--- config.mk ---
export PLATFORM = ihp-sg13g2
export DESIGN_NAME = cache_ctrl_fsm
export DESIGN_NICKNAME = d
export VERILOG_FILES = /design/src/rtl/cache_ctrl_fsm.sv
export SDC_FILE = /design/constraint.sdc
export NUM_CORES = 1
export LEC_CHECK = 0
export ABC_AREA = 1
export BUFFER_PORTS_ARGS = -buffer_cell sg13g2_buf_1
export CAP_MARGIN = 20
export CORE_ASPECT_RATIO = 1.4
export CORE_MARGIN = 20
export CORE_UTILIZATION = 45
export DETAILED_ROUTE_END_ITERATION = 6
export PLACE_DENSITY = 0.86
export REMOVE_ABC_BUFFERS = 1
export SLEW_MARGIN = 30
export SYNTH_ARGS = -nofsm -noshare
export SYNTH_HDL_FRONTEND = slang
export SYNTH_SLANG_ARGS = --single-unit
export TNS_END_PERCENT = 5
--- constraint.sdc ---
create_clock -name clk -period 1.6 [get_ports clk]
set_clock_uncertainty 0.2 [all_clocks]
set_input_delay 0.24 -clock clk [delete_from_list [all_inputs] [get_ports clk]]
set_output_delay 0.24 -clock clk [all_outputs]
set_load 0.05 [all_outputs]
--- src/rtl/cache_ctrl_fsm.sv ---
// Command sequencer between the OBI register fields and the key/value store.
// Define CACHE_CTRL_TIMEOUT_EN to abort commands stuck in ISSUE/WAIT after TimeoutCycles.
module cache_ctrl_fsm #(
  parameter int unsigned KeyWidth  = 64,
  parameter int unsigned DataWidth = 64
`ifdef CACHE_CTRL_TIMEOUT_EN
  ,
  parameter int unsigned TimeoutCycles = 256
`endif
) (
  input  logic                 clk,
  input  logic                 rst_n,
  input  logic [2:0]           op_i,
  input  logic [KeyWidth-1:0]  key_i,
  input  logic [DataWidth-1:0] dat_i,
  output logic [DataWidth-1:0] dat_o,
  output logic                 data_valid_o,
  output logic                 busy_o,
  output logic                 busy_valid_o,
  output logic                 hit_o,
  output logic                 hit_valid_o,
  output logic [2:0]           op_o,
  output logic                 op_valid_o,
  output logic                 mem_req_o,
  input  logic                 mem_gnt_i,
  output logic [1:0]           mem_op_o,
  output logic [KeyWidth-1:0]  mem_key_o,
  output logic [DataWidth-1:0] mem_wdata_o,
  input  logic                 mem_rvalid_i,
  input  logic                 mem_hit_i,
  input  logic [DataWidth-1:0] mem_rdata_i
);

  typedef enum logic [2:0] {S_IDLE, S_START, S_ISSUE, S_WAIT, S_DONE} state_e;
  typedef enum logic [2:0] {OP_NOP = 3'd0, OP_GET = 3'd1, OP_PUT = 3'd2, OP_DEL = 3'd3} op_e;

  state_e               state_q;
  logic [2:0]           op_q;
  logic [KeyWidth-1:0]  key_q;
  logic [DataWidth-1:0] dat_q;
  logic [DataWidth-1:0] rdata_q;
  logic                 hit_q;
  logic                 busy_q;
  logic                 busy_valid_q;
  logic                 hit_valid_q;
  logic                 op_valid_q;
  logic                 data_valid_q;
  logic                 req_q;
  logic                 timeout;

`ifdef CACHE_CTRL_TIMEOUT_EN
  localparam int unsigned CntW = $clog2(TimeoutCycles + 1);
  logic [CntW-1:0] cnt_q;
  assign timeout = (cnt_q == CntW'(TimeoutCycles - 1));
`else
  assign timeout = 1'b0;
`endif

  always_ff @(posedge clk or negedge rst_n) begin
    if (!rst_n) begin
      state_q      <= S_IDLE;
      op_q         <= '0;
      key_q        <= '0;
      dat_q        <= '0;
      rdata_q      <= '0;
      hit_q        <= 1'b0;
      busy_q       <= 1'b0;
      busy_valid_q <= 1'b0;
      hit_valid_q  <= 1'b0;
      op_valid_q   <= 1'b0;
      data_valid_q <= 1'b0;
      req_q        <= 1'b0;
`ifdef CACHE_CTRL_TIMEOUT_EN
      cnt_q        <= '0;
`endif
    end else begin
      busy_valid_q <= 1'b0;
      hit_valid_q  <= 1'b0;
      op_valid_q   <= 1'b0;
      data_valid_q <= 1'b0;
`ifdef CACHE_CTRL_TIMEOUT_EN
      if (state_q == S_START) cnt_q <= '0;
      else if (state_q == S_ISSUE || state_q == S_WAIT) cnt_q <= cnt_q + 1'b1;
`endif
      // Strobes are set on the transition so they are live exactly during DONE/START.
      case (state_q)
        S_IDLE: begin
          if (op_i != OP_NOP) begin
            op_q  <= op_i;
            hit_q <= 1'b0;
            if (op_i[2]) begin
              state_q      <= S_DONE;
              busy_q       <= 1'b0;
              busy_valid_q <= 1'b1;
              hit_valid_q  <= 1'b1;
              op_valid_q   <= 1'b1;
            end else begin
              key_q        <= key_i;
              dat_q        <= dat_i;
              state_q      <= S_START;
              busy_q       <= 1'b1;
              busy_valid_q <= 1'b1;
            end
          end
        end
        S_START: begin
          state_q <= S_ISSUE;
          req_q   <= 1'b1;
        end
        S_ISSUE: begin
          if (timeout) begin
            state_q      <= S_DONE;
            req_q        <= 1'b0;
            hit_q        <= 1'b0;
            busy_q       <= 1'b0;
            busy_valid_q <= 1'b1;
            hit_valid_q  <= 1'b1;
            op_valid_q   <= 1'b1;
          end else if (mem_gnt_i) begin
            state_q <= S_WAIT;
            req_q   <= 1'b0;
          end
        end
        S_WAIT: begin
          if (mem_rvalid_i) begin
            state_q      <= S_DONE;
            hit_q        <= mem_hit_i;
            rdata_q      <= mem_rdata_i;
            data_valid_q <= (op_q == OP_GET) && mem_hit_i;
            busy_q       <= 1'b0;
            busy_valid_q <= 1'b1;
            hit_valid_q  <= 1'b1;
            op_valid_q   <= 1'b1;
          end else if (timeout) begin
            state_q      <= S_DONE;
            hit_q        <= 1'b0;
            busy_q       <= 1'b0;
            busy_valid_q <= 1'b1;
            hit_valid_q  <= 1'b1;
            op_valid_q   <= 1'b1;
          end
        end
        S_DONE:  state_q <= S_IDLE;
        default: state_q <= S_IDLE;
      endcase
    end
  end

  assign dat_o        = rdata_q;
  assign data_valid_o = data_valid_q;
  assign busy_o       = busy_q;
  assign busy_valid_o = busy_valid_q;
  assign hit_o        = hit_q;
  assign hit_valid_o  = hit_valid_q;
  assign op_o         = '0;
  assign op_valid_o   = op_valid_q;
  assign mem_req_o    = req_q;
  assign mem_op_o     = op_q[1:0];
  assign mem_key_o    = key_q;
  assign mem_wdata_o  = dat_q;

endmodule
==> metrics.md, run 1 <==
| Metric | Value |
|---|---|
| Final HPWL DP | 31.0 mm |
| Main combinational cell family by area after synthesis | buffers and inverters |
| Mapped cell area | between 15,000 and 20,000 µm² |
| Final GP Congestion | between 0.6 and 0.7 |
| WP data required | between 1.5 and 2 ns |
| CTS tree | built |
| Tapcell Cnt | 0 |
| Avg Cell Area, Syn | 20.6 µm² |
| Routed Antenna Nets | 0 |
| CTS clk-pin slew, worst paths | 0.03 ns |
| Synth Instances | around 750 |
| Via count | between 8k and 9k |
| Startpoint Class | primary input |
| Initial Util | between 40% and 50% |
| Inserted Clock Buffers | 31 |
| Overflow after GRT | 0 |
| Clock Latency Late Sink | 0.29 ns |
| Min Tclk post-route | between 1.5 and 2 ns |
| Worst endpoint data arrival time | between 1 and 1.5 ns |
| DR iter-0 viols | roughly 700 |
| RSZ-0062 raised after global routing | true |
| Setup CP Type | in2reg |
| N_diodes | 0 |
| Simple-Gate Fraction of Synth Area | under 10% |
| Pwr Density | 1050 nW/µm² |
| Worst Setup End Kind | flop |
| IO Count | 404 |
| XOR/XNOR share of the synthesized area | 0% |
| Peak supply drop | about 18,000 µV |
| DRC Markers | 0 |
| Hold Fails Final Rpt | 0 |
| Static leakage | 920 nW |
| Global-route wire length before repair | 70.8 mm |
| IO buf count | 400 |
| Slew of the pin with the lowest slew margin | roughly 0.32 ns |
| Die Y-Extent | around 260 µm |
| H-tree Lvls | 2 |
| Die ar. | 51,100 µm² |
| Top cell type by total area after synthesis | dfrbpq_1 |
| Routed length per instance | between 30 and 40 µm |
| Number of global-route vias before repair | approximately 8.3k |
| Synth area leaders | dfrbpq_1 64%, o21ai_1 7.8%, mux2_1 7.5% |
| Fin. max-slew vios | 0 |
| Hold crit path type | reg2reg |
| Compound-Gate Fraction of Synth Area | approximately 7.8% |
| Initial antenna violation count | 0 |
| Final cycle utilization of the critical path | a little over nine tenths |
| CTS max path bufs | 3 |
| Die Wd | around 200 µm |
| Post-synthesis mux area share | 7.49% |
| Yosys warns | 1 |
| Row cnt | 57 |
| Top cell type's share of synthesized area | about 64% |
| Status | finished clean |
| Final setup viols | 0 |
| Clk root buf | buf_8 |
| Clk sinks | between 200 and 250 |
| Max cap viols | 0 |
| Yosys reg bits | 204 |
| Detailed Routing Iterations Pass 1 | 4 |
| Slew HR | between 80% and 90% |
| Via density per instance | 5.83 |
| Yosys cell types | 19 |
| Max-fanout violation count | 0 |
| Proportion of layout cells with a drive suffix above 1 | under 10% |
| CP Max Fanout | 8 |
| Total power | ~24 mW |
| Non-Filler Instances | about 1.4k |
| Post-synthesis sequential area ratio | 64.5% |
| Core Area | 33,700 µm² |
| P&R area growth vs syn | 48.0% |
| Placed insts | between 1k and 1.5k |
| Largest net degree at the start of global routing | 9 |
| Total wire length | a little under 50 mm |
| GR Util All Layers | between 10% and 20% |
| Fmax | roughly 0.65 GHz |
| Layout net count | roughly 1.6k |
-- Yosys cell counts --
master and instances:
dfrbpq_1 204, nand2_1 146, inv_1 136, o21ai_1 133, mux2_1 64, buf_8 16, buf_16 13, nand3_1 7
nor2_1 7, buf_1 6, buf_2 5, buf_4 4, nand2_2 2, nand3b_1 2, nor2_2 2, nor3_1 2
nand2b_1 1, nor2b_1 1, tielo 1
-- critical path: stages --
cell and delay [ns]:
dlygate4sd3_1 0.37, buf_1 0.07, inv_1 0.06, nand2_2 0.07
inv_2 0.05, nor2_2 0.05, nand2_2 0.05, buf_8 0.09
buf_2 0.13, buf_4 0.14, nand2_1 0.07, o21ai_1 0.07
-- layer usage --
metal | global-route usage [%] | vias to the layer above | wire length [µm]
Metal5 | 0 | - | 9
Metal3 | 16.7 | 497 | 19300
Metal1 | - | 3907 | -
Metal2 | 33.2 | 4036 | 25500
Metal4 | 1.77 | 2 | 4150
-- timing repair --
action                                 CTS  global route
hold buffers                           196             0
setup endpoints to repair                0           126
setup buffers                            0             2
gates resized for setup                  0            37
endpoints found under the hold margin  198             0
-- cell families (layout without fill, tap and decap cells) --
family / count (synthesis) / in the layout
compound gates: 133 / 133
buf+inv: 180 / 873
flops: 204 / 204
mux: 64 / 64
other cells: 1 / 3
simple gates: 170 / 170
-- per-stage QoR --
stage	area [µm²]	util, %	hold slack [ns]	TNS [ns]	setup slack [ns]
2_1_floorplan	14400	-	0.0357	-221.57	-1.27
3_3_place_gp	18200	54.0	0.0441	0	0.122
3_5_place_dp	18200	54.0	0.0451	0	0.0517
4_1_cts	22800	67.6	0.0238	0	0.0143
5_1_grt	22900	68.0	0.0531	-0.0630	-0.0227
6_report	22900	68.0	0.0554	0	0.0601
-- layout by cell type, fill, tap and decap left out, types with 19 or more instances in the layout --
master and n:
nand2_1 144, buf_4 19, mux2_1 64, inv_1 135
buf_16 28, dlygate4sd3_1 196, dfrbpq_1 204, buf_2 23
buf_1 461, o21ai_1 133
-- final cells by class --
type | instances | area (µm²)
Timing Repair Buffer | 703 | 7130
Clock buffer | 33 | 1390
Multi-Input combinational cell | 367 | 3650
Sequential cell | 204 | 9990
Clock inverter | 1 | 10.9
Tie cell | 3 | 21.8
Fill cell | 1337 | 10800
Inverter | 136 | 742
-- sequential cells by signal, summed over array words and instances (netlist names), 3 cells and up --
register / count
dat_o: 64
mem_key_o: 64
mem_wdata_o: 64
op_q: 3
state_q: 3
-- power by group --
part | internal (mW) | switching, mW
registers | 10.3 | 0.969
logic | 2.32 | 6.39
clock network | 2.76 | 1.46
total | 15.4 | 8.81
-- path summary, 6_finish.rpt --
check / from / end / slack, ns / cells after the start
worst max-delay path: op_i[0] / mem_wdata_o[48] / 0.06 / 12
worst min-delay path: op_q[2] / data_valid_o / 0.06 / 1
worst max register to register: state_q[1] / dat_o[36] / 0.09 / 6
worst min register to register: op_q[2] / data_valid_o / 0.06 / 1
max in group asynchronous: rst_n / mem_key_o[21] / 0.64 / 4
min in group asynchronous: rst_n / mem_key_o[20] / 0.07 / 2
Note: power is estimated with default switching activity, not from simulation.
==> run 2: changes to the inputs <==
PLACE_DENSITY = unset   (was 0.86)
PLACE_DENSITY_LB_ADDON = 0.3   (was unset)
==> run 2 against run 1 <==
  * Worst hold slack improved by 0.011 ns
  * Worst setup slack improved by 0.0041 ns
  * Sequential share of layout area down 0.22 points
  * Clock power about the same
  * Non-clock buffer count shrank 3
  * Global-route usage shrank 1.5 points
  * Flip-flop and latch count did not move
  * Critical path type unchanged
  * Die area is the same
==> metrics.md, run 2 (same netlist as run 1, synthesis figures left out) <==
| Metric | Value |
|---|---|
| GR Util All Layers | 10.9% (was 12.4%) |
| CTS tree | built (unchanged) |
| Routed Antenna Nets | 0 (unchanged) |
| Final setup viols | 0 (unchanged) |
| Placed insts | 1,213 (was 1,215) |
| Clock Latency Late Sink | 0.29 ns (about the same) |
| CP cell instances | dlygate4sd3_1 -> buf_1 -> inv_1 -> nand2_2 -> inv_2 -> nor2_2 -> nand2_2 -> buf_8 -> buf_8 -> buf_8 -> buf_2 -> o21ai_1 (was dlygate4sd3_1 -> buf_1 -> inv_1 -> nand2_2 -> inv_2 -> nor2_2 -> nand2_2 -> buf_8 -> buf_2 -> buf_4 -> nand2_1 -> o21ai_1) |
| N_diodes | 0 (unchanged) |
| RSZ-0062 raised after global routing | false (was true) |
| Fin. max-slew vios | 0 (unchanged) |
| Clk root buf | buf_8 (unchanged) |
| Detailed Routing Iterations Pass 1 | 5 (was 4) |
| Number of global-route vias before repair | 7,913 (was 8,303) |
| Clk sinks | 204 (unchanged) |
| H-tree Lvls | 2 (unchanged) |
| Most frequent CP cell | buf_8 (was nand2_2) |
| Most frequent cells in the layout | 449 x buf_1, 203 x dfrbpq_1, 197 x dlygate4sd3_1, 145 x nand2_1, 135 x inv_1 (was 461 x buf_1, 204 x dfrbpq_1, 196 x dlygate4sd3_1, 144 x nand2_1, 135 x inv_1) |
| Layout net count | 1,643 (was 1,646) |
| Static leakage | 913 nW (was 920 nW) |
| Pre-CTS setup slack | 0.0812 ns (was 0.0517 ns) |
| Overflow after GRT | 0 (unchanged) |
| Worst Setup End Kind | flop (unchanged) |
| Commonest non-fill, non-tap cell in the layout | buf_1 (unchanged) |
| Max incr delay on CP | 0.34 ns (was 0.37 ns) |
| Slowest cell on crit path | dlygate4sd3_1 (unchanged) |
| Final HPWL DP | 30.3 mm (was 31.0 mm) |
| IO buf count | 400 (unchanged) |
| P&R area growth vs syn | 48.7% (was 48.0%) |
| Net Sw Power | 8.46 mW (was 8.81 mW) |
| Inserted Clock Buffers | 31 (unchanged) |
| Hold crit path type | in2async (was reg2reg) |
| Via density per instance | 5.41 (was 5.83) |
| Placed Area | 18,400 µm² (was 18,200 µm²) |
| Design area | 23,100 µm² (was 22,900 µm²) |
| Area of the multi-input gates | 3650 µm² (about the same) |
| Peak supply drop | 16,700 µV (was 17,900 µV) |
| Row cnt | 57 (unchanged) |
| Initial antenna violation count | 0 (unchanged) |
| Post-route setup slack | 0.0642 ns (was 0.0601 ns) |
| Pint | 15.4 mW (about the same) |
| DR iter-0 viols | 456 (was 703) |
| # fillers | 1,364 (was 1,337) |
| Flop2flop setup slack | 0.13 ns (was 0.09 ns) |
| Max cap viols | 0 (unchanged) |
| Tapcell Cnt | 0 (unchanged) |
| Min Tclk post-route | 1.54 ns (about the same) |
| CTS max path bufs | 3 (unchanged) |
| Crit path launch | op_i[0] (unchanged) |
| Global-route wire length before repair | 63.4 mm (was 70.8 mm) |
| Hold Fails Final Rpt | 0 (unchanged) |
| CP Max Fanout | 8 (unchanged) |
| Worst r2r src | state_q[0] (was state_q[1]) |
| Sequential share of power | 46.7% (was 46.5%) |
| Fmax | 0.651 GHz (was 0.649 GHz) |
| Final GP Congestion | 0.613 (was 0.627) |
| Die Wd | 197 µm (unchanged) |
| Clock share of power | 17.6% (was 17.4%) |
| Worst endpoint data arrival time | 1.47 ns (was 1.48 ns) |
| Sum Neg Setup Slack | 0 ns (unchanged) |
| Status | finished clean (unchanged) |
| Via count | 7,813 (was 8,442) |
| Sw Ratio | 35.5% (was 36.5%) |
| Initial Util | 46.0% (unchanged) |
| WHS | 0.0667 ns (was 0.0554 ns) |
| Largest net degree at the start of global routing | 9 (unchanged) |
| Slew HR | 89.2% (was 87.4%) |
| Routed length per instance | 29.8 µm (was 33.9 µm) |
| Comb pwr share | 35.7% (was 36.0%) |
| DRC Markers | 0 (unchanged) |
| Startpoint Class | primary input (unchanged) |
| Max-fanout violation count | 0 (unchanged) |
| Setup CP Type | in2reg (unchanged) |
| Non-Filler Instances | 1,444 (was 1,447) |
| Core Area | 33,700 µm² (unchanged) |
| Final cycle utilization of the critical path | 96.0% (was 96.2%) |
| Pwr Density | 1030 nW/µm² (was 1050 nW/µm²) |
| Slew of the pin with the lowest slew margin | 0.270 ns (was 0.317 ns) |
| CTS clk-pin slew, worst paths | 0.03 ns (about the same) |
| Reg area | 10000 µm² (was 9990 µm²) |
| Total wire length | 43.1 mm (was 49.0 mm) |
| WP data required | 1.54 ns (was 1.55 ns) |
| Die Y-Extent | 260 µm (unchanged) |
| IO Count | 404 (unchanged) |
| Proportion of layout cells with a drive suffix above 1 | 6.58% (was 6.01%) |
| Die ar. | 51,100 µm² (unchanged) |
[run 2: cell count changes in the layout (fill, tap and decap cells not counted), moves of 6 or more]
cell / before / now
buf_1: 461 / 449
buf_4: 19 / 9
buf_8: 9 / 21
buf_2: 23 / 29
[run 2: per-stage QoR]
| stage | util (%) | power (mW) |
|---|---|---|
| after floorplan | - | 16.8 |
| after CTS | 68.2 | 23.7 |
| final | 68.4 | 23.9 |
| after global placement | 54.5 | 19.1 |
| after detailed placement | 54.5 | 19.2 |
| after global routing | 68.4 | 24.7 |
[run 2: path summary, 6_finish.rpt]
kind / endpoint / cells after the start
max in group asynchronous: mem_wdata_o[48] / 4
worst min-delay path: state_q[1] / 1
min in group clk: data_valid_o / 1
worst max register to register: dat_o[48] / 6
worst max-delay path: mem_wdata_o[2] / 12
worst min register to register: data_valid_o / 1
[run 2: power groups by stage]
stage | clock [mW] | sequential (mW) | combinational [mW]
finish | 4.20 | 11.1 | 8.50
global route | 4.41 | 11.3 | 9.01
CTS | 4.21 | 11.1 | 8.38
detailed placement | 0 | 11.1 | 8.07
global placement | 0 | 11.1 | 7.95
floorplan | 0 | 14.8 | 1.99
[run 2: worst max-delay path, delay by kind of cell]
kind                   cells  cell delay [ns]
AND/OR/NAND/NOR            3             0.22
buffers and inverters      8             0.86
AO/OA/AOI/OAI              1             0.15
[run 2: per-layer routing]
metal	up-vias	part of all wire, %	global-route usage, %	wire length (µm)
Metal1	3897	-	-	-
Metal2	3691	56	29.8	24000
Metal3	225	40	15.1	17200
Metal4	0	4.3	0.599	1850
Metal5	-	0	0	0
[run 2: timing repair]
action	CTS	global route
endpoints found under the setup margin	0	71
hold endpoints to repair	200	0
hold buffers	197	0
setup buffers	0	2
gates resized for setup	0	11
[run 2: layout make-up]
class	count	area share (%)
Clock buffer	33	6.02
Clock inverter	1	0.0472
Inverter	136	3.22
Multi-Input combinational cell	367	15.8
Sequential cell	204	43.4
Tie cell	3	0.0944
Timing Repair Buffer	700	31.4
==> run 3: changes to the inputs <==
REMOVE_ABC_BUFFERS = unset   (was 1)
clock period = 1.8 ns   (was 1.6 ns; I/O delays follow)
==> run 3 against run 2 <==
  * Worst hold slack got worse by 0.037 ns
  * Sequential share of layout area rose by 0.36 points
  * Critical path type unchanged
  * Flip-flop and latch count did not move
  * Clock power fell by 11%
  * First-iteration DRC count fell by 8.3%
  * Core utilization fell by 0.57 points
  * Worst setup slack improved by 0.043 ns
  * Critical path depth did not move
  * Via count fell by 0.22%
  * Count of clock-buffer cells in the layout did not move
  * Non-clock buffer count rose by 5
==> metrics.md, run 3 (same netlist as run 1, synthesis figures left out) <==
| Metric | Value |
|---|---|
| Total wire length | 42.7 mm (was 43.1 mm) |
| Max cap viols | 0 (unchanged) |
| Via count | 7,796 (was 7,813) |
| DRC Markers | 0 (unchanged) |
| Detailed Routing Iterations Pass 1 | 5 (unchanged) |
| CP Max Fanout | 7 (was 8) |
| Pwr Density | 923 nW/µm² (was 1030 nW/µm²) |
| WP data required | 1.75 ns (was 1.54 ns) |
| Worst Setup End Kind | flop (unchanged) |
| Slew of the pin with the lowest slew margin | 0.277 ns (was 0.270 ns) |
| Fmax | a little under 0.6 GHz |
| Sum Neg Setup Slack | 0 ns (unchanged) |
| Die Wd | 197 µm (unchanged) |
| Core Area | 33,700 µm² (unchanged) |
| IO buf count | 400 (unchanged) |
| Final GP Congestion | 0.599 (was 0.613) |
| Startpoint Class | primary input (unchanged) |
| Peak supply drop | 17,600 µV (was 16,700 µV) |
| Clk root buf | buf_8 (unchanged) |
| Final HPWL DP | 29.3 mm (was 30.3 mm) |
| Static leakage | 908 nW (was 913 nW) |
| Initial Util | 46.0% (unchanged) |
| Commonest non-fill, non-tap cell in the layout | buf_1 (unchanged) |
| # fillers | 1,409 (was 1,364) |
| CTS clk-pin slew, worst paths | 0.03 ns (about the same) |
| Global-route wire length before repair | 63.1 mm (was 63.4 mm) |
| Min Tclk post-route | approximately 1.7 ns |
| Setup CP Type | in2reg (unchanged) |
| DRT Metal2 WL | 23.5 mm (was 24.0 mm) |
| RR Endpoint | mem_wdata_o[41] (was dat_o[48]) |
| Inserted Clock Buffers | 31 (unchanged) |
| Final cycle utilization of the critical path | 94.0% |
| Worst r2r src | state_q[1] (was state_q[0]) |
| Most frequent CP cell | buf_1 (was buf_8) |
| Via density per instance | 5.38 (was 5.41) |
| P&R area growth vs syn | 47.5% (was 48.7%) |
| Largest net degree at the start of global routing | 9 (unchanged) |
| Max incr delay on CP | 0.37 ns (was 0.34 ns) |
| CTS tree | built (unchanged) |
| CTS max path bufs | 3 (unchanged) |
| Row cnt | 57 (unchanged) |
| Final setup viols | 0 (unchanged) |
| Die ar. | 51,100 µm² (unchanged) |
| Worst hold path depth | 3 |
| Routed length per instance | 29.5 µm (was 29.8 µm) |
| Tapcell Cnt | 0 (unchanged) |
| Overflow after GRT | 0 (unchanged) |
| Metal3 Wirelength | 17.4 mm (was 17.2 mm) |
| Placed Area | 18,300 µm² (was 18,400 µm²) |
| RSZ-0062 raised after global routing | false (unchanged) |
| Clk sinks | 204 (unchanged) |
| Die Y-Extent | 260 µm (unchanged) |
| IO Count | 404 (unchanged) |
| Hold Fails Final Rpt | 0 (unchanged) |
| CP cell instances | dlygate4sd3_1 -> buf_1 -> nor2_1 -> nand2_1 -> inv_1 -> nor2_2 -> nand2_2 -> buf_8 -> buf_1 -> buf_1 -> nand2_1 -> o21ai_1 (was dlygate4sd3_1 -> buf_1 -> inv_1 -> nand2_2 -> inv_2 -> nor2_2 -> nand2_2 -> buf_8 -> buf_8 -> buf_8 -> buf_2 -> o21ai_1) |
| Slew HR | 89.0% (was 89.2%) |
| Hold Crit Start | op_i[2] |
| Clock Latency Late Sink | 0.28 ns (was 0.29 ns) |
| Flop2flop setup slack | 0.29 ns (was 0.13 ns) |
| Fin. max-slew vios | 0 (unchanged) |
| N_diodes | 0 (unchanged) |
| Worst endpoint data arrival time | 1.65 ns (was 1.47 ns) |
| Most frequent cells in the layout | 473 x buf_1, 204 x dfrbpq_1, 195 x dlygate4sd3_1, 146 x nand2_1, 136 x inv_1 (was 449 x buf_1, 203 x dfrbpq_1, 197 x dlygate4sd3_1, 145 x nand2_1, 135 x inv_1) |
| Slowest cell on crit path | dlygate4sd3_1 (unchanged) |
| Layout net count | 1,648 (was 1,643) |
| WHS | 0.0300 ns (was 0.0667 ns) |
| Hold endpoint | op_q[2] |
| Design area | 22,900 µm² (was 23,100 µm²) |
| Reg2Reg Depth | 10 (was 6) |
| GR Util All Layers | 10.9% (about the same) |
| DR iter-0 viols | 418 (was 456) |
| Routed Antenna Nets | 0 (unchanged) |
| Initial antenna violation count | 0 (unchanged) |
| Hold crit path type | in2reg (was in2async) |
| Metal4 WL | 1.78 mm (was 1.85 mm) |
| Proportion of layout cells with a drive suffix above 1 | 5.18% (was 6.58%) |
| H-tree Lvls | 2 (unchanged) |
| Setup Buffers After CTS | 0 (unchanged) |
| Number of global-route vias before repair | 7,980 (was 7,913) |
| Max-fanout violation count | 0 (unchanged) |
| Status | finished clean (unchanged) |
## run 3: cell count changes in the layout (fill, tap and decap cells not counted)
| cell | change |
|---|---|
| dlygate4sd3_1 | -2 |
| buf_2 | -2 |
| dfrbpq_1 | +1 |
| inv_2 | -1 |
| dfrbpq_2 | -1 |
| inv_1 | +1 |
| buf_4 | -5 |
| nand2_2 | -1 |
| buf_1 | +24 |
| buf_8 | -10 |
| nand2_1 | +1 |
## run 3: metal layers
layer | track usage (%) | share of wire, % | up-vias
Metal1 | - | - | 3908
Metal2 | 29.4 | 55 | 3659
Metal3 | 15.2 | 41 | 227
Metal4 | 0.411 | 4.2 | 2
Metal5 | 0 | 0 | -
## run 3: worst max path at each step
| stage | from | cells after the start | endpoint |
|---|---|---|---|
| 2_1_floorplan | state_q[1] | 10 | mem_key_o[23] |
| 3_3_place_gp | op_i[2] | 11 | mem_wdata_o[25] |
| 3_5_place_dp | op_i[2] | 12 | mem_wdata_o[41] |
| 4_1_cts | op_i[1] | 13 | mem_wdata_o[41] |
| 5_1_grt | op_i[1] | 12 | mem_wdata_o[12] |
| 6_report | op_i[1] | 12 | mem_wdata_o[7] |
## run 3: per-stage QoR
stage	util [%]	worst slack, ns	power [mW]	cells
floorplan	-	0.594	15.4	754
global placement	54.2	0.242	16.9	1219
detailed placement	54.2	0.175	17.0	1220
CTS	67.8	0.115	21.0	1449
global route	67.8	0.00702	21.9	1449
finish	67.8	0.107	21.1	1449
## run 3: layout make-up
type                            instances  area, µm²  share of cell area [%]
Tie cell                                3       21.8                  0.0952
Clock inverter                          1       10.9                  0.0476
Clock buffer                           33       1390                    6.07
Sequential cell                       204       9990                    43.7
Inverter                              136        740                    3.24
Multi-Input combinational cell        367       3650                    16.0
Timing Repair Buffer                  705       7060                    30.9
## run 3: timing repair
action | 4_1_cts | 5_1_grt
gates resized for setup | 0 | 2
hold buffers | 195 | 0
endpoints found under the setup margin | 0 | 2
hold endpoints to repair | 195 | 0
## run 3: where the power goes
group          total, mW  internal (mW)  switching (mW)
clock network       3.74           2.45            1.29
logic               7.47           2.01            5.47
registers           9.89           9.14           0.747
## run 3: critical path: cells and delay by family
family                 cells  cell delay [ns]
AO/OA/AOI/OAI              1             0.06
AND/OR/NAND/NOR            5             0.39
buffers and inverters      6             0.94
